--- config.mk ---
export PLATFORM = ihp-sg13g2
export DESIGN_NAME = apb_master
export DESIGN_NICKNAME = d
export VERILOG_FILES = /design/src/rtl/apb_pkg.sv /design/src/rtl/apb_wait_ctr.sv /design/src/rtl/apb_master.sv
export SDC_FILE = /design/constraint.sdc
export NUM_CORES = 1
export LEC_CHECK = 0
export BUFFER_PORTS_ARGS = -buffer_cell sg13g2_buf_2
export CORE_MARGIN = 20
export CORE_UTILIZATION = 50
export CTS_CLUSTER_DIAMETER = 50
export DETAILED_ROUTE_END_ITERATION = 10
export GPL_ROUTABILITY_DRIVEN = 1
export PLACE_DENSITY = 0.82
export SYNTH_ARGS = -nofsm -noshare
export SYNTH_HDL_FRONTEND = slang
export SYNTH_SLANG_ARGS = --single-unit
--- constraint.sdc ---
create_clock -name clk -period 1.05 [get_ports clk]
set_input_delay 0.2625 -clock clk [delete_from_list [all_inputs] [get_ports clk]]
set_output_delay 0.2625 -clock clk [all_outputs]
set_load 0.005 [all_outputs]
--- src/rtl/apb_pkg.sv ---
// Shared types and register-map constants for the APB initiator and the
// responders it talks to (timer block).
package apb_pkg;

  typedef enum logic {
    READ  = 1'b0,
    WRITE = 1'b1
  } e_rw;

  typedef enum logic [1:0] {
    IDLE   = 2'd0,
    SETUP  = 2'd1,
    ACCESS = 2'd2
  } e_apb_state;

  // Timer register map
  localparam int unsigned CTR_STATUS_ADDR = 0;
  localparam int unsigned CTR_GOAL_ADDR   = 1;
  localparam int unsigned CTR_CURR_ADDR   = 2;

  // Timer status register fields
  localparam int unsigned STATUS_START_BIT = 0;
  localparam int unsigned STATUS_STOP_BIT  = 1;
  localparam int unsigned STATUS_STATE_LSB = 2;
  localparam int unsigned STATUS_STATE_MSB = 3;

endpackage

--- src/rtl/apb_wait_ctr.sv ---
// Clearable saturating wait-state counter; hit flags the increment that
// reaches MAX so the caller can act on that same edge. MAX=0 never hits.
module apb_wait_ctr #(
  parameter int unsigned MAX = 16
) (
  input  logic clk,
  input  logic reset,
  input  logic clr,
  input  logic inc,
  output logic hit
);

  localparam int unsigned W = (MAX > 0) ? $clog2(MAX + 1) : 1;

  logic [W-1:0] count_q;

  always_ff @(posedge clk) begin
    if (reset || clr) begin
      count_q <= '0;
    end else if (inc && (count_q != W'(MAX))) begin
      count_q <= count_q + 1'b1;
    end
  end

  assign hit = (MAX != 0) && inc && (count_q == W'(MAX - 1));

endmodule

--- src/rtl/apb_master.sv ---
// APB initiator: converts a valid/ready command into one APB transfer and
// returns a single-cycle response, aborting if pready stays low too long.
module apb_master
  import apb_pkg::*;
#(
  parameter int unsigned ADDR_WIDTH = 32,
  parameter int unsigned DATA_WIDTH = 8,
  parameter int unsigned TIMEOUT    = 16
) (
  input  logic                  clk,
  input  logic                  reset,
  input  logic                  cmd_valid,
  output logic                  cmd_ready,
  input  logic                  cmd_write,
  input  logic [ADDR_WIDTH-1:0] cmd_addr,
  input  logic [DATA_WIDTH-1:0] cmd_wdata,
  output logic                  rsp_valid,
  output logic [DATA_WIDTH-1:0] rsp_rdata,
  output logic                  rsp_err,
  output logic                  rsp_timeout,
  output logic [ADDR_WIDTH-1:0] paddr,
  output logic                  psel,
  output logic                  penable,
  output logic                  pwrite,
  output logic [DATA_WIDTH-1:0] pwdata,
  input  logic [DATA_WIDTH-1:0] prdata,
  input  logic                  pready,
  input  logic                  pslverr
);

  e_apb_state state_q, state_d;

  logic [ADDR_WIDTH-1:0] paddr_q, paddr_d;
  logic [DATA_WIDTH-1:0] pwdata_q, pwdata_d;
  logic                  pwrite_q, pwrite_d;
  logic                  psel_q, psel_d;
  logic                  penable_q, penable_d;
  logic                  rsp_valid_q, rsp_valid_d;
  logic [DATA_WIDTH-1:0] rsp_rdata_q, rsp_rdata_d;
  logic                  rsp_err_q, rsp_err_d;
  logic                  rsp_timeout_q, rsp_timeout_d;

  logic wait_clr, wait_inc, wait_hit;

  assign wait_clr = (state_q == IDLE) && cmd_valid;
  assign wait_inc = (state_q == ACCESS) && !pready;

  apb_wait_ctr #(
    .MAX(TIMEOUT)
  ) u_wait_ctr (
    .clk  (clk),
    .reset(reset),
    .clr  (wait_clr),
    .inc  (wait_inc),
    .hit  (wait_hit)
  );

  always_ff @(posedge clk) begin
    if (reset) begin
      state_q <= IDLE;
    end else begin
      state_q <= state_d;
    end
  end

  always_comb begin
    state_d = state_q;
    unique case (state_q)
      IDLE:    if (cmd_valid) state_d = SETUP;
      SETUP:   state_d = ACCESS;
      ACCESS:  if (pready || wait_hit) state_d = IDLE;
      default: state_d = IDLE;
    endcase
  end

  // Next values of the registered bus and response outputs.
  always_comb begin
    paddr_d       = paddr_q;
    pwrite_d      = pwrite_q;
    pwdata_d      = pwdata_q;
    psel_d        = (state_d == SETUP) || (state_d == ACCESS);
    penable_d     = (state_d == ACCESS);
    rsp_valid_d   = 1'b0;
    rsp_rdata_d   = rsp_rdata_q;
    rsp_err_d     = rsp_err_q;
    rsp_timeout_d = rsp_timeout_q;
    if ((state_q == IDLE) && cmd_valid) begin
      paddr_d  = cmd_addr;
      pwrite_d = cmd_write;
      if (e_rw'(cmd_write) == WRITE) pwdata_d = cmd_wdata;
    end
    // pready wins over a simultaneous timeout hit.
    if ((state_q == ACCESS) && (pready || wait_hit)) begin
      rsp_valid_d   = 1'b1;
      rsp_timeout_d = !pready;
      rsp_err_d     = pready ? pslverr : 1'b1;
      rsp_rdata_d   = (pready && (e_rw'(pwrite_q) == READ)) ? prdata : '0;
    end
  end

  always_ff @(posedge clk) begin
    if (reset) begin
      paddr_q       <= '0;
      pwrite_q      <= 1'b0;
      pwdata_q      <= '0;
      psel_q        <= 1'b0;
      penable_q     <= 1'b0;
      rsp_valid_q   <= 1'b0;
      rsp_rdata_q   <= '0;
      rsp_err_q     <= 1'b0;
      rsp_timeout_q <= 1'b0;
    end else begin
      paddr_q       <= paddr_d;
      pwrite_q      <= pwrite_d;
      pwdata_q      <= pwdata_d;
      psel_q        <= psel_d;
      penable_q     <= penable_d;
      rsp_valid_q   <= rsp_valid_d;
      rsp_rdata_q   <= rsp_rdata_d;
      rsp_err_q     <= rsp_err_d;
      rsp_timeout_q <= rsp_timeout_d;
    end
  end

  assign cmd_ready   = (state_q == IDLE);
  assign paddr       = paddr_q;
  assign pwrite      = pwrite_q;
  assign pwdata      = pwdata_q;
  assign psel        = psel_q;
  assign penable     = penable_q;
  assign rsp_valid   = rsp_valid_q;
  assign rsp_rdata   = rsp_rdata_q;
  assign rsp_err     = rsp_err_q;
  assign rsp_timeout = rsp_timeout_q;

endmodule

--- ihp-sg13g2_excerpts/config.mk ---
# From ihp-sg13g2/config.mk (excerpt)
# A value set with ?= is a default, which the design's own settings replace.
export DONT_USE_CELLS += \
sg13g2_lgcp_1 \
sg13g2_sighold \
sg13g2_slgcp_1 \
sg13g2_dfrbp_2
export IO_PLACER_V ?= Metal2
export IO_PLACER_H ?= Metal3
export CORE_MARGIN ?= 17.5
export PLACE_DENSITY ?= 0.65
export MIN_ROUTING_LAYER    ?= Metal2
export MAX_ROUTING_LAYER    ?= Metal5
--- ihp-sg13g2_excerpts/tech.lef ---
# From ihp-sg13g2/lef/sg13g2_tech.lef (excerpt)
LAYER Metal2
  TYPE ROUTING ;
  DIRECTION VERTICAL ;
  PITCH 0.48 ;
  WIDTH 0.20 ;
END Metal2
LAYER Metal3
  TYPE ROUTING ;
  DIRECTION HORIZONTAL ;
  PITCH 0.42 ;
  WIDTH 0.20 ;
END Metal3
LAYER Metal4
  TYPE ROUTING ;
  DIRECTION VERTICAL ;
  PITCH 0.48 ;
  WIDTH 0.20 ;
END Metal4
LAYER Metal5
  TYPE ROUTING ;
  DIRECTION HORIZONTAL ;
  PITCH 0.42 ;
  WIDTH 0.20 ;
END Metal5
# From ihp-sg13g2/lef/sg13g2_stdcell.lef (excerpt)
SITE CoreSite
  CLASS CORE ;
  SIZE 0.48 BY 3.78 ;
END CoreSite
--- ihp-sg13g2_excerpts/setRC.tcl ---
# From ihp-sg13g2/setRC.tcl (excerpt)
# Resistance in kohm and capacitance in pF, per um of wire. Final timing uses extracted values instead.
set_layer_rc -layer Metal2 -resistance 2.53519E-03 -capacitance 1.69121E-04
set_layer_rc -layer Metal3 -resistance 1.54329E-03 -capacitance 1.82832E-04
set_layer_rc -layer Metal4 -resistance 6.31424E-04 -capacitance 1.66454E-04
set_layer_rc -layer Metal5 -resistance 6.84051E-04 -capacitance 8.57431E-05
set_wire_rc -signal -resistance 2.07259E-03 -capacitance 1.73072E-04
set_wire_rc -clock -resistance 2.48603E-03 -capacitance 1.44812E-04
--- ihp-sg13g2_excerpts/cells.lib ---
/* Excerpt of the cell library that the flow read, with its values unchanged. Cells: for some kinds
   of gate, the type with the most total area after synthesis of run 1. It also covers part of the
   worst setup path after synthesis of run 1. Some of that path's arcs have their delay table, with
   only the index points near the path's slews and loads. Everything else is left out. */
/* ihp-sg13g2/lib/sg13g2_stdcell_typ_1p20V_25C.lib */
library (sg13g2_stdcell_typ_1p20V_25C) {
  delay_model : table_lookup;
  capacitive_load_unit (1,pf);
  leakage_power_unit : "1pW";
  time_unit : "1ns";
  voltage_unit : "1V";
  input_threshold_pct_fall : 50;
  input_threshold_pct_rise : 50;
  nom_temperature : 25;
  nom_voltage : 1.2;
  output_threshold_pct_fall : 50;
  output_threshold_pct_rise : 50;
  slew_lower_threshold_pct_fall : 20;
  slew_lower_threshold_pct_rise : 20;
  slew_upper_threshold_pct_fall : 80;
  slew_upper_threshold_pct_rise : 80;
  operating_conditions (sg13g2_stdcell_typ_1p20V_25C) {
    process : 1;
    temperature : 25;
    voltage : 1.2;
  }
  lu_table_template (TIMING_DELAY_7x7ds1) {
    variable_1 : input_net_transition;
    variable_2 : total_output_net_capacitance;
  }
  cell (sg13g2_a21oi_1) {
    area : 9.072;
    cell_leakage_power : 114.477;
    pin (Y) {
      direction : "output";
      function : "!((A1*A2)+B1)";
      timing () {
        related_pin : "A1";
        timing_sense : negative_unate;
        timing_type : combinational;
        cell_rise (TIMING_DELAY_7x7ds1) {
          index_1 ("0.0186, 0.0966, 0.174");
          index_2 ("0.001, 0.0234");
          values ( \
            "0.0469102, 0.178703", \
            "0.0726478, 0.211162", \
            "0.0867366, 0.238452" \
          );
        }
      }
    }
    pin (A1) {
      direction : "input";
      capacitance : 0.00301392;
      rise_capacitance : 0.00298592;
      fall_capacitance : 0.00304192;
    }
    pin (A2) {
      direction : "input";
      capacitance : 0.00304949;
      rise_capacitance : 0.00309582;
      fall_capacitance : 0.00300316;
    }
    pin (B1) {
      direction : "input";
      capacitance : 0.00287829;
      rise_capacitance : 0.0029488;
      fall_capacitance : 0.00280779;
    }
  }
  cell (sg13g2_and2_1) {
    area : 9.072;
    pin (X) {
      direction : "output";
      function : "(A*B)";
      timing () {
        related_pin : "B";
        timing_sense : positive_unate;
        timing_type : combinational;
        cell_rise (TIMING_DELAY_7x7ds1) {
          index_1 ("0.0186, 0.0966");
          index_2 ("0.001, 0.0234");
          values ( \
            "0.0708644, 0.139707", \
            "0.101782, 0.171414" \
          );
        }
      }
    }
    pin (A) {
      direction : "input";
      capacitance : 0.00254256;
      rise_capacitance : 0.00254437;
      fall_capacitance : 0.00254074;
    }
    pin (B) {
      direction : "input";
      capacitance : 0.00253612;
      rise_capacitance : 0.0025895;
      fall_capacitance : 0.00248274;
    }
  }
  cell (sg13g2_buf_16) {
    area : 45.36;
    pin (X) {
      direction : "output";
      function : "A";
      timing () {
        related_pin : "A";
        timing_sense : positive_unate;
        timing_type : combinational;
        cell_rise (TIMING_DELAY_7x7ds1) {
          index_1 ("0.0186, 0.0966");
          index_2 ("0.001, 0.3744, 0.624");
          values ( \
            "0.0559696, 0.129942, 0.174003", \
            "0.09361, 0.168776, 0.212744" \
          );
        }
      }
    }
    pin (A) {
      direction : "input";
      capacitance : 0.0170499;
      rise_capacitance : 0.0173358;
      fall_capacitance : 0.016764;
    }
  }
  cell (sg13g2_dfrbpq_1) {
    area : 48.9888;
    cell_leakage_power : 510.516;
    pin (Q) {
      direction : "output";
      function : "IQ";
    }
    pin (CLK) {
      direction : "input";
      capacitance : 0.00276968;
      rise_capacitance : 0.00296935;
      fall_capacitance : 0.00253673;
    }
    pin (D) {
      direction : "input";
      capacitance : 0.00141962;
      rise_capacitance : 0.00140953;
      fall_capacitance : 0.00142972;
    }
    pin (RESET_B) {
      direction : "input";
      capacitance : 0.00508666;
      rise_capacitance : 0.00509659;
      fall_capacitance : 0.00507838;
    }
    ff (IQ,IQN) {
      clear : "RESET_B'";
      clocked_on : "CLK";
      next_state : "D";
    }
  }
  cell (sg13g2_nand2_1) {
    area : 7.2576;
    cell_leakage_power : 81.2456;
    pin (Y) {
      direction : "output";
      function : "!(A*B)";
    }
    pin (A) {
      direction : "input";
      capacitance : 0.00288593;
      rise_capacitance : 0.00292764;
      fall_capacitance : 0.00284422;
    }
    pin (B) {
      direction : "input";
      capacitance : 0.00297812;
      rise_capacitance : 0.00309603;
      fall_capacitance : 0.0028602;
    }
  }
  cell (sg13g2_nand3_1) {
    area : 9.072;
    pin (Y) {
      direction : "output";
      function : "!(A*B*C)";
      timing () {
        related_pin : "C";
        timing_sense : negative_unate;
        timing_type : combinational;
        cell_fall (TIMING_DELAY_7x7ds1) {
          index_1 ("0.0186, 0.0966");
          index_2 ("0.001, 0.0234, 0.039");
          values ( \
            "0.0571511, 0.192513, 0.285443", \
            "0.0828929, 0.223763, 0.317191" \
          );
        }
      }
    }
    pin (A) {
      direction : "input";
      capacitance : 0.00287977;
      rise_capacitance : 0.00291574;
      fall_capacitance : 0.0028438;
    }
    pin (B) {
      direction : "input";
      capacitance : 0.00300949;
      rise_capacitance : 0.00311491;
      fall_capacitance : 0.00290407;
    }
    pin (C) {
      direction : "input";
      capacitance : 0.00297917;
      rise_capacitance : 0.00310025;
      fall_capacitance : 0.00285809;
    }
  }
}
* Word-level counts from Yosys, hierarchy flattened *
Index checks and enable logic that the tools add are counted.

word-level totals
  flip-flop bits (word level) = 61
  latch bits = 0
  RAM bits = 0
  ROM bits = 0
  input bits = 54
  output and inout bits = 55
  logic and storage cells = 37
  memories kept = 0

operators by class
  add/sub/neg operators = 1
  $mul = 0
  divide/modulo/power cells = 0
  $lt $le $gt $ge = 0
  eq/ne operators = 6
  shifts and indexed selects = 0
  multiplexer cells = 6
  bitwise gates (word level) = 1
  reductions and logical operators = 12

operators with widths
  operator                                              count
  2-to-1 mux 8 bit                                      1
  logical AND 1 bit                                     6
  case mux 2 bit (3 select lines)                       1
  adder 5 x 1 -> 5 bit (second input constant)          1
  equality test 5 x 4 -> 1 bit (second input constant)  1
  inequality test 5 bit (second input constant)         1
  equality test 2 x 1 -> 1 bit (second input constant)  2
  equality test 2 bit (second input constant)           2
  2-to-1 mux 2 bit                                      2
  logical OR 1 bit                                      3
  logical NOT 2 bit                                     1
  2-to-1 mux 1 bit                                      2
  AND reduction 2 bit                                   1
  logical NOT 1 bit                                     1
  inverter 1 bit                                        1

* Logic depth before layout (Yosys ltp) *
Gate-level depths: netlist of run 1.

  depth after elaboration = 8
  gate-level depth with buffers = 6
  gate-level depth less buffers = 4

* Hierarchy *
From an unflattened synthesis of run 1, not the netlist that was laid out.

unflattened totals
  cells, all modules = 281
  area total of the unflattened synthesis = 5,132.9 um^2

by module, submodules not included
  module        times used  cells an instance  area each (um^2)  sequential area each (um^2)
  apb_master    1           254                4,683.0           2,694.4
  apb_wait_ctr  1           27                 450.0             244.9

* Worst setup path after synthesis of run 1 *
No wires, ideal clock.

  path type = register to register
  start = reg state_q[1]
  end = reg pwdata_q[4], in the netlist pwdata[4]
  arrival time = 0.708 ns
  required time = 0.924 ns
  slack = 0.216 ns
  cell stages (with the launch flop) = 7
  period minus slack after synthesis = 0.834 ns
  cells stage by stage = dfrbpq_1 -> nor2_2 -> and2_1 -> buf_8 -> buf_16 -> nand3_1 -> a21oi_1

on the way
  longest elaborated chain between the ends = 3

RTL lines
  element                               line               source
  start: declaration                    apb_master.sv:31   e_apb_state state_q, state_d;
  start signal: assignment              apb_master.sv:62   state_q <= state_d;
  logical NOT 2 bit                     n/a
  via cmd_ready                         apb_master.sv:13   output logic cmd_ready,
  logical AND 1 bit                     apb_master.sv:87   if ((state_q == IDLE) && cmd_valid) begin
  AND reduction 2 bit (no source line)  n/a
  end signal: assignment                apb_master.sv:115  pwdata_q <= pwdata_d;
  end: declaration                      apb_master.sv:34   logic [DATA_WIDTH-1:0] pwdata_q, pwdata_d;

The timed path passes the listed nets, and every way through them passes these cells.
A chain may end at the register's enable or synchronous reset.

* Final worst setup path of run 1 *
  start = reg state_q[0]
  end = out cmd_ready

on the way
  longest elaborated chain between the ends = 1

RTL lines
  element            line               source
  logical NOT 2 bit  apb_master.sv:125  assign cmd_ready = (state_q == IDLE);
  end: declaration   apb_master.sv:13

No other way between the ends.

* The excerpt's cells in the synthesized netlist of run 1 *
cells by type
  library cell                   count  area (um^2)
  dfrbpq_1                       60     2,939.3
  nand2_1                        74     537.1
  a21oi_1                        45     408.2
  nand3_1                        10     90.7
  and2_1                         9      81.6
  buf_16                         1      45.4
  types not in the excerpt (22)  70     798.3
  all cells                      269    4,900.7

* Worst setup path after synthesis of run 1, arc by arc *
No wires, ideal clock.

launch
  path type = register to register
  launch clock arrival = 0.0000 ns

arcs
  library cell  timing arc  transitions   slew at the input (ns)  load (pF)  arc delay (ns)  arrival at the output (ns)
  dfrbpq_1      CLK to Q    rise to fall  0.0000                  0.0210     0.1943          0.1943
  nor2_2        B to Y      fall to rise  0.0719                  0.0166     0.0992          0.2935
  and2_1        B to X      rise to rise  0.0924                  0.0087     0.1241          0.4175
  buf_8         A to X      rise to rise  0.0498                  0.0435     0.0877          0.5052
  buf_16        A to X      rise to rise  0.0362                  0.0310     0.0704          0.5756
  nand3_1       C to Y      rise to fall  0.0225                  0.0030     0.0708          0.6464
  a21oi_1       A1 to Y     fall to rise  0.0542                  0.0014     0.0611          0.7075

at the end point
  arrival time = 0.7075 ns
  required time = 0.9238 ns
  slack = 0.2162 ns

==> summary.md, run 1 <==
| Metric | Value |
|---|---|
| GRT Overall Usage | `7.74%` |
| Initial antenna violation count | `0` |
| PwrDens | `around 800 nW/um^2` |
| Gate power share | `7.5%` |
| Placer congestion estimate | `0.565` |
| Grt ovf | `0` |
| Proportion of synthesized chip area in sequential cells | `between 50 and 60%` |
| Count of input and output buffers | `between 100 and 150` |
| Fin crit share | `between 90 and 100%` |
| Hold path cells | `3` |
| Routed WL | `around 11,000 microns` |
| Die width | `around 140 microns` |
| Commonest non-fill, non-tap cells in the layout | `buf_2 (118), nand2_1 (74), tiehi (60)` |
| Worst-Margin Slew | `roughly 240 ps` |
| Core Area | `9300 sq um` |
| Drt drc | `0` |
| Reg area | `2940 sq um` |
| Failing checks | `fanout limit` |
| Switching fraction of total power | `16.3%` |
| Final-report hold violation count | `0` |
| Min-Delay Path Class | `input port to flop` |
| Seq pwr share | `59.6%` |
| Max-fanout violation count | `1` |
| FF-to-FF Start | `u_wait_ctr.count_q[2]` |
| CP top delay family | `flip-flops` |
| Post-synthesis cell type count | `28` |
| Hold Startpoint | `cmd_addr[1]` |
| Vias | `2,303` |
| Fmax | `995 MHz` |
| Total CTS buffers | `17` |
| CTS tree | `done` |
| Final Skew | `5.24 ps` |
| RSZ-0062 raised after global routing | `true` |
| Multi-input logic area | `1670 sq um` |
| Wire length per cell | `22.3 microns` |
| Vias/cell | `4.84` |
| Largest net degree at the start of global routing | `17` |
| Htree depth | `4` |
| Leakage | `roughly 200 nW` |
| Post-synth design cell area | `4900 sq um` |
| Maximum root-to-sink buffer count | `2` |
| Initial drt markers | `78` |
| Metal4 wire length | `216 microns` |
| CTS sink cnt | `60` |
| # setup viols final | `0` |
| Worst reg-to-reg path cell count | `5` |
| CP arrival | `740 ps` |
| Buffers and inverters on the worst path | `2` |
| N_diodes | `0` |
| Vias in the first global route | `2,518` |
| Most used cell, CP | `buf_2` |
| Cell area after layout | `6780 sq um` |
| Register bit total from synthesis | `60` |
| Wl on Metal2 | `6200 microns` |
| Dpl cell area | `6290 sq um` |
| Post-DP HPWL | `8670 microns` |
| Switch Pwr | `roughly 890 uW` |
| Top Layer Used | `Metal4` |
| Fillers | `around 450` |
| Cell Chain, Critical Path | `nor2_2, buf_2, buf_2` |
| WL Metal3 | `4210 microns` |
| Min cycle time layout | `1000 ps` |
| Root buf cell | `buf_4` |
| Slowest stage delay, CP | `roughly 200 ps` |
| Crit Reg-Reg Endpoint | `rsp_rdata[6]` |
| Post-Layout Cell Count | `476` |
| Clk Latency, worst-skew pair | `330 ps` |
| Peak supply drop | `~24 mV` |
| Pre-antenna DRT Iters | `4` |
| Synth Warn # | `1` |
| Flop2flop setup slack | `~70 ps` |
| Final Max Tran Viols | `0` |
| Syn Inst Count | `approximately 270` |
| Synth-to-Final Area Change | `38.4%` |
| Share of cells above drive strength 1 | `roughly 30%` |
| Initial Utilization | `52.7%` |
| Startpoint type of the worst setup path | `flop` |
| Tapcells | `0` |
| Pint | `4.57 mW` |
| Ports | `about 110` |
| Slew HR | `between 90 and 100%` |
| Critical path's slowest cell | `dfrbpq_2` |
| Layout net count | `528` |
| Outcome | `finished with violations` |
| Pwr Total | `~5.5 mW` |
| Hold EP | `paddr[1]` |
| Required time of the critical path | `790 ps` |
| Max-capacitance violation count | `0` |
| Die area | `19,300 sq um` |
| Die extent in y | `139 microns` |
| Worst-path clk slew | `30 ps` |
| Final ANT Viol Nets | `0` |
| Commonest non-fill, non-tap cell in the layout | `buf_2` |
| Critical Path Sink Type | `output port` |
| Post-layout util | `72.9%` |
| Clock share of power | `32.9%` |
| Row count | `25` |
| WS Path Type | `flop to output port` |
| First-pass GRT wire length | `16,400 microns` |
| Post-Syn Area per Cell | `around 18 sq um` |
| Crit path max fanout | `4` |
| Cells after DPL | `448` |
[worst max path at each step]
| stage | depth (start not counted) | slack [ps] | endpoint | from |
|---|---|---|---|---|
| after floorplan | 6 | 220 | pwdata[4] | state_q[1] |
| after global routing | 3 | -10 | cmd_ready | state_q[0] |
| after CTS | 3 | 10 | cmd_ready | state_q[0] |
| after global placement | 4 | 70 | rsp_rdata[2] | pready |
| after detailed placement | 5 | 20 | rsp_rdata[4] | pready |
| final | 3 | 50 | cmd_ready | state_q[0] |
[timing repair]
action / in CTS / in global routing
endpoints found under the hold margin: 0 / 0
setup buffers: 2 / 5
setup endpoints to repair: 1 / 38
cloned: 0 / 0
hold buffers: 0 / 0
pin swaps: 0 / 4
resized for setup: 3 / 5
[Yosys cell counts]
| library cell | instances | area share, % |
|---|---|---|
| nand2_1 | 74 | 11 |
| dfrbpq_1 | 60 | 60 |
| a21oi_1 | 45 | 8.3 |
| nand3_1 | 10 | 1.9 |
| and2_1 | 9 | 1.7 |
| nor2b_1 | 9 | 1.7 |
| mux2_1 | 8 | 3.0 |
| buf_1 | 7 | 1.0 |
| nor2_1 | 7 | 1.0 |
| inv_1 | 6 | 0.67 |
| buf_8 | 4 | 1.9 |
| buf_2 | 3 | 0.56 |
| nand2_2 | 3 | 0.67 |
| nor4_1 | 3 | 0.67 |
| o21ai_1 | 3 | 0.56 |
| xnor2_1 | 3 | 0.89 |
| buf_4 | 2 | 0.59 |
| nor3_1 | 2 | 0.37 |
| nor3_2 | 2 | 0.67 |
| a221oi_1 | 1 | 0.30 |
| buf_16 | 1 | 0.93 |
| nand2b_1 | 1 | 0.19 |
| nand2b_2 | 1 | 0.30 |
| nor2_2 | 1 | 0.22 |
| or3_2 | 1 | 0.30 |
| or4_1 | 1 | 0.30 |
| tiehi | 1 | 0.15 |
| xor2_1 | 1 | 0.30 |
[worst register-to-register path, stage delays in order (launching register included)]
cell and delay, ps:
dfrbpq_1 220, nand2_2 70, nor3_2 150, o21ai_1 130, buf_1 150, mux2_1 150
[through the flow]
step | setup TNS [ps] | worst slack [ps] | hold slack, ps
after global routing | -15.0 | -15.0 | 81.3
after detailed placement | 0 | 16.5 | 282
after floorplan | 0 | 216 | 272
after CTS | 0 | 11.1 | 92.7
after global placement | 0 | 71.3 | 279
final | 0 | 45.2 | 101
[logic make-up after synthesis]
group / count (synthesis) / share of synthesized area, %
AOI/OAI and AO/OA: 49 / 9.18
muxes: 8 / 2.96
other: 1 / 0.148
and+or+nand+nor: 124 / 20.8
buffers and inverters: 23 / 5.70
xor gates and xnor gates: 4 / 1.18
DFF: 60 / 60.0
[power groups by stage]
stage / clock (mW) / combinational, mW / sequential, mW
3_5_place_dp: 0 / 0.394 / 3.29
3_3_place_gp: 0 / 0.383 / 3.28
2_1_floorplan: 0 / 0.211 / 3.28
6_report: 1.80 / 0.409 / 3.26
5_1_grt: 1.92 / 0.459 / 3.26
4_1_cts: 1.83 / 0.400 / 3.26
[cell type report]
class | instances | share of cell area [%]
tie cells | 60 | 6.42
flip-flops and latches | 60 | 43.4
clock inverters | 4 | 0.321
repair buffers | 144 | 18.9
clock buffers | 17 | 5.78
inverters | 6 | 0.482
multi-input cells | 185 | 24.7
[routing by layer]
layer	track usage (%)	up-vias
Metal1	-	1287
Metal5	0	-
Metal4	0	0
Metal2	20.9	984
Metal3	11.3	32
[registers in the layout (all words and copies together), names as in the netlist, 2 cells and up]
name,flops
rsp_rdata,8
pwdata,8
paddr,32
state_q,2
u_wait_ctr.count_q,5
Note: power is estimated with default switching activity, not from simulation.
==> inputs of run 2 (changes only) <==
- BUFFER_PORTS_ARGS: -buffer_cell sg13g2_buf_2 -> -buffer_cell sg13g2_buf_1
- CORE_MARGIN: 20 -> not set
- GPL_TIMING_DRIVEN: not set -> 0
==> run 2 against run 1 <==
Effect of this change:
- non-clock buffer count grew 5
- wire length grew 0.15%
- combinational power is essentially flat
- global-route usage grew 0.71 points
- critical path type unchanged
- core utilization shrank 0.39 points
- the flow still finishes with violations (fanout limit)
- via count grew 3.0%
==> summary.md, run 2 (synthesis results as in run 1) <==
| Metric | Value |
|---|---|
| Worst-Margin Slew | `225 ps` |
| Commonest non-fill, non-tap cells in the layout | `buf_1 (134), nand2_1 (74), tiehi (60)` |
| Setup TNS | `0 ps` |
| Final Max Tran Viols | `0` |
| CTS tree | `done` |
| Startpoint type of the worst setup path | `flop` |
| Fmax | `1000 MHz` |
| Flop2flop setup slack | `about 80 ps` |
| Max-fanout violation count | `1` |
| Cell Chain, Critical Path | `nor2_2, buf_1` |
| Vias in the first global route | `2,462` |
| Initial antenna violation count | `0` |
| Min-Delay Path Class | `input port to flop` |
| Critical path's slowest cell | `dfrbpq_2` |
| Outcome | `finished with violations` |
| Die extent in y | `approximately 130 microns` |
| Synth-to-Final Area Change | `37.7%` |
| Count of input and output buffers | `107` |
| Fillers | `446` |
| Pwr Total | `5.45 mW` |
| Buffers and inverters on the worst path | `1` |
| Required time of the critical path | `790 ps` |
| Leakage | `199 nW` |
| Placer congestion estimate | `0.579` |
| Commonest non-fill, non-tap cell in the layout | `buf_1` |
| Tapcells | `0` |
| FF-to-FF Start | `state_q[0]` |
| Min cycle time layout | `996 ps` |
| Peak supply drop | `6.23 mV` |
| Layout net count | `533` |
| Pre-antenna DRT Iters | `4` |
| Hold path cells | `3` |
| Largest net degree at the start of global routing | `17` |
| Critical Path Sink Type | `output port` |
| Wire length per cell | `22.1 microns` |
| N_diodes | `0` |
| Final-report hold violation count | `0` |
| Worst reg-to-reg path cell count | `7` |
| Core Area | `9300 sq um` |
| PwrDens | `808 nW/um^2` |
| Routed WL | `10,600 microns` |
| CTS sink cnt | `60` |
| Row count | `25` |
| Clk Latency, worst-skew pair | `320 ps` |
| Ports | `109` |
| Grt ovf | `0` |
| Die area | `18,000 sq um` |
| Crit path max fanout | `5` |
| # setup viols final | `0` |
| CP top delay family | `flip-flops` |
| Worst-path clk slew | `~30 ps` |
| WS Path Type | `flop to output port` |
| Cell count along the critical path | `2` |
| Drt drc | `0` |
| Slowest stage delay, CP | `200 ps` |
| Root buf cell | `buf_4` |
| Crit Reg-Reg Endpoint | `paddr[19]` |
| Hold EP | `paddr[27]` |
| Fin crit share | `94.9%` |
| Slew HR | `91.0%` |
| First-pass GRT wire length | `16,400 microns` |
| Die width | `134 microns` |
| Reg area | `2950 sq um` |
| Max reg flops | `32` |
| CP arrival | `730 ps` |
| Final ANT Viol Nets | `0` |
| Share of cells above drive strength 1 | `9.56%` |
| Vias | `2,371` |
| Max-capacitance violation count | `0` |
| Final Skew | `2.38 ps` |
| Post-Layout Cell Count | `481` |
| Vias/cell | `4.93` |
| Failing checks | `fanout limit` |
| Htree depth | `4` |
| Multi-input logic area | `1670 sq um` |
| Initial drt markers | `around 130` |
| Initial Utilization | `52.7%` |
| GRT Overall Usage | `8.45%` |
| Cells after DPL | `451` |
| Maximum root-to-sink buffer count | `2` |
| Post-DP HPWL | `8560 microns` |
| Total CTS buffers | `17` |
| Hold Startpoint | `cmd_addr[27]` |
==> run 2: changes by cell type in the layout (fill, tap and decap cells not counted) <==
cell      change
buf_4         +3
buf_16        +1
dfrbpq_1      -4
buf_8         +4
buf_2       -113
buf_1       +110
dfrbpq_2      +4
==> run 2: worst max path at each step <==
| stage | start | endpoint | slack, ps |
|---|---|---|---|
| floorplan | state_q[1] | pwdata[4] | 220 |
| global placement | pready | rsp_rdata[1] | -30 |
| detailed placement | reset | paddr[23] | -160 |
| CTS | state_q[0] | pwdata[0] | 7 |
| global route | state_q[0] | paddr[13] | -10 |
| finish | state_q[0] | cmd_ready | 50 |
==> run 2: power by group <==
| part | switching [mW] | internal [mW] |
|---|---|---|
| sequential | 0.0343 | 3.22 |
| combinational | 0.223 | 0.188 |
| clock | 0.629 | 1.16 |
==> run 2: tightest hold or removal path, delay by kind of cell <==
kind	cells	cell delay, ps
AOI/OAI and AO/OA	1	50
buffers and inverters	1	50
and+or+nand+nor	1	30
==> run 2: layout make-up <==
cell class | instances | area share (%)
clock buffers | 17 | 5.81
repair buffers | 132 | 14.7
plain buffers | 17 | 3.66
inverters | 6 | 0.484
clock inverters | 4 | 0.323
tie cells | 60 | 6.46
flip-flops and latches | 60 | 43.7
multi-input cells | 185 | 24.8
==> run 2: repair_timing <==
action                                  in CTS  in global routing
setup buffers                                0                  9
pin swaps                                    1                  7
hold buffers                                 0                  0
resized for setup                            7                  8
endpoints found under the setup margin      40                 38
==> run 2: routing by layer <==
layer   global-route usage (%)  wire length (microns)  up-vias
Metal5                       0                      0        -
Metal1                       -                      -     1291
Metal3                    12.1                   4240       51
Metal4                   0.184                    348        0
Metal2                    22.8                   6050     1029
==> run 2: stage by stage <==
step                area (sq um)  util [%]  hold WS (ps)  setup slack (ps)
CTS                         6650      71.5          86.7              6.68
global placement            6110      65.7           274             -29.3
finish                      6750      72.5           102              53.8
global route                6750      72.5          85.4             -11.3
detailed placement          6220      66.9           288              -164
floorplan                   5330         -           272               216
==> inputs of run 3 (changes only) <==
- BUFFER_PORTS_ARGS: -buffer_cell sg13g2_buf_1 -> not set
- CORE_UTILIZATION: 50 -> 55
- DONT_BUFFER_PORTS: not set -> 1
- PLACE_DENSITY: 0.82 -> 0.75
- SLEW_MARGIN: not set -> 10
- clock period: 1.05 -> 1.1 ns (I/O delays scaled with it)
==> run 3 against run 2 <==
Effect of this change:
- the flow still finishes with violations (fanout limit)
- first-iteration DRC count is 43% lower
- clock-buffer cell count unchanged
- critical path depth up 5
- sequential cell count stayed put
- register-to-register slack lost 20 ps
- core utilization down 1.9 points
- combinational power shrank 25%
- critical path type is now flop to flop
==> summary.md, run 3 (synthesis results as in run 1) <==
| Metric | Value |
|---|---|
| # setup viols final | `0` |
| Worst-Margin Slew | `between 200 and 250 ps` |
| Wl on Metal2 | `6110 microns` |
| Gate power share | `6.0%` |
| Post-Layout Cell Count | `around 370` |
| Pint | `4.32 mW` |
| Ports | `109` |
| Commonest non-fill, non-tap cells in the layout | `nand2_1 (72), tiehi (60), dfrbpq_1 (58)` |
| Peak supply drop | `around 7.0 mV` |
| Largest net degree at the start of global routing | `17` |
| Grt ovf | `0` |
| Fmax | `959 MHz` |
| Cell Chain, Critical Path | `nor2_2, and2_1, buf_8, buf_16, buf_16, nand3_1, a21oi_1` |
| Clock share of power | `33.3%` |
| Metal4 wire length | `84 microns` |
| Switching fraction of total power | `16.2%` |
| CTS tree | `done` |
| WS Path Type | `flop to flop` |
| Worst setup slack after layout | `57.6 ps` |
| CP arrival | `1230 ps` |
| Slew HR | `between 90 and 100%` |
| Drt drc | `0` |
| N_diodes | `0` |
| Initial antenna violation count | `0` |
| Max reg flops | `32` |
| Crit path max fanout | `8` |
| Maximum root-to-sink buffer count | `2` |
| Fillers | `411` |
| Placer congestion estimate | `between 0.5 and 0.6` |
| Place WS | `-84.8 ps` |
| First-pass GRT wire length | `15,200 microns` |
| Pwr Total | `5.15 mW` |
| Root buf cell | `buf_4` |
| Initial drt markers | `72` |
| GRT Overall Usage | `8.67%` |
| Core Area | `8530 sq um` |
| Min cycle time layout | `1040 ps` |
| Tapcells | `0` |
| Max-fanout violation count | `1` |
| Post-DP HPWL | `8160 microns` |
| Seq pwr share | `60.7%` |
| Critical path's slowest cell | `dfrbpq_2` |
| Critical Path Sink Type | `flop` |
| CP top delay family | `simple AND/OR/NAND/NOR gates` |
| Vias in the first global route | `2,108` |
| Layout net count | `426` |
| Failing checks | `fanout limit` |
| Most used cell, CP | `buf_16` |
| Initial Utilization | `around 57%` |
| Hold Buf Count CTS | `0` |
| Final Max Tran Viols | `0` |
| Leakage | `around 190 nW` |
| Die area | `16,700 sq um` |
| Vias | `2,008` |
| CTS sink cnt | `60` |
| RSZ-0062 raised after global routing | `true` |
| Routed WL | `just over 10,000 microns` |
| Required time of the critical path | `around 1300 ps` |
| Share of cells above drive strength 1 | `13.9%` |
| Die extent in y | `129 microns` |
| Synth-to-Final Area Change | `23.0%` |
| Vias/cell | `5.37` |
| Slowest stage delay, CP | `220 ps` |
| Row count | `24` |
| Htree depth | `4` |
| Setup TNS | `0 ps` |
| Die width | `129 microns` |
| Count of input and output buffers | `0` |
| Final-report hold violation count | `0` |
| Min-Delay Path Class | `input port to flop` |
| Final ANT Viol Nets | `0` |
| Fin crit share | `94.8%` |
| PwrDens | `855 nW/um^2` |
| Final Skew | `~3.2 ps` |
| Worst-path clk slew | `about 30 ps` |
| Clk Latency, worst-skew pair | `320 ps` |
| Total CTS buffers | `17` |
| Buffers and inverters on the worst path | `3` |
| Wire length per cell | `27.4 microns` |
| Startpoint type of the worst setup path | `flop` |
| Pre-antenna DRT Iters | `4` |
| Commonest non-fill, non-tap cell in the layout | `nand2_1` |
| Switch Pwr | `835 uW` |
| Outcome | `finished with violations` |
| Post-layout util | `a little over two thirds` |
| Cells after DPL | `344` |
| Max-capacitance violation count | `0` |
| WL Metal3 | `4050 microns` |
run 3: cell types whose count changed in the layout (fill, tap and decap cells not counted), sizes merged:
cell | before | now
buf | 166 | 59
run 3: power by group through the flow:
stage	clock [mW]	combinational, mW	sequential, mW
after floorplan	0	0.201	3.13
after global placement	0	0.242	3.15
after detailed placement	0	0.269	3.16
after CTS	1.73	0.279	3.13
after global routing	1.82	0.346	3.14
final	1.71	0.309	3.13
run 3: through the flow:
stage | hold slack (ps) | cell area [sq um]
after floorplan | 272 | 5330
after global placement | 293 | 5330
after detailed placement | 302 | 5450
after CTS | 45.7 | 5900
after global routing | 29.7 | 6030
final | 54.7 | 6030
run 3: area by class of cell:
class                           count  area (sq um)  area share (%)
Buffer                             17           247            4.10
Clock buffer                       17           392            6.50
Clock inverter                      4          21.8           0.361
Inverter                            6          32.7           0.542
Multi-Input combinational cell    185          1700            28.3
Sequential cell                    60          2940            48.8
Tie cell                           60           435            7.23
Timing Repair Buffer               25           250            4.16
run 3: per-layer routing:
metal	GRT usage (%)	vias to the layer above	part of all wire, %
Metal1	-	1080	-
Metal2	23.3	902	60
Metal3	12.6	26	40
Metal4	0	0	0.82
Metal5	0	-	0
run 3: path summary, 6_finish.rpt:
| path | from | end | slack [ps] | cells past startpoint |
|---|---|---|---|---|
| worst min register to register | rsp_timeout | rsp_timeout | 300 | 2 |
| worst max register to register | state_q[1] | pwdata[7] | 60 | 7 |
| worst max-delay path | state_q[1] | pwdata[7] | 60 | 7 |
| worst min-delay path | cmd_addr[7] | paddr[7] | 50 | 2 |
run 3: timing repair:
action / in CTS / in global routing
gates resized for setup: 8 / 14
setup endpoints to repair: 44 / 37
pin swaps: 4 / 6
setup buffers: 3 / 6
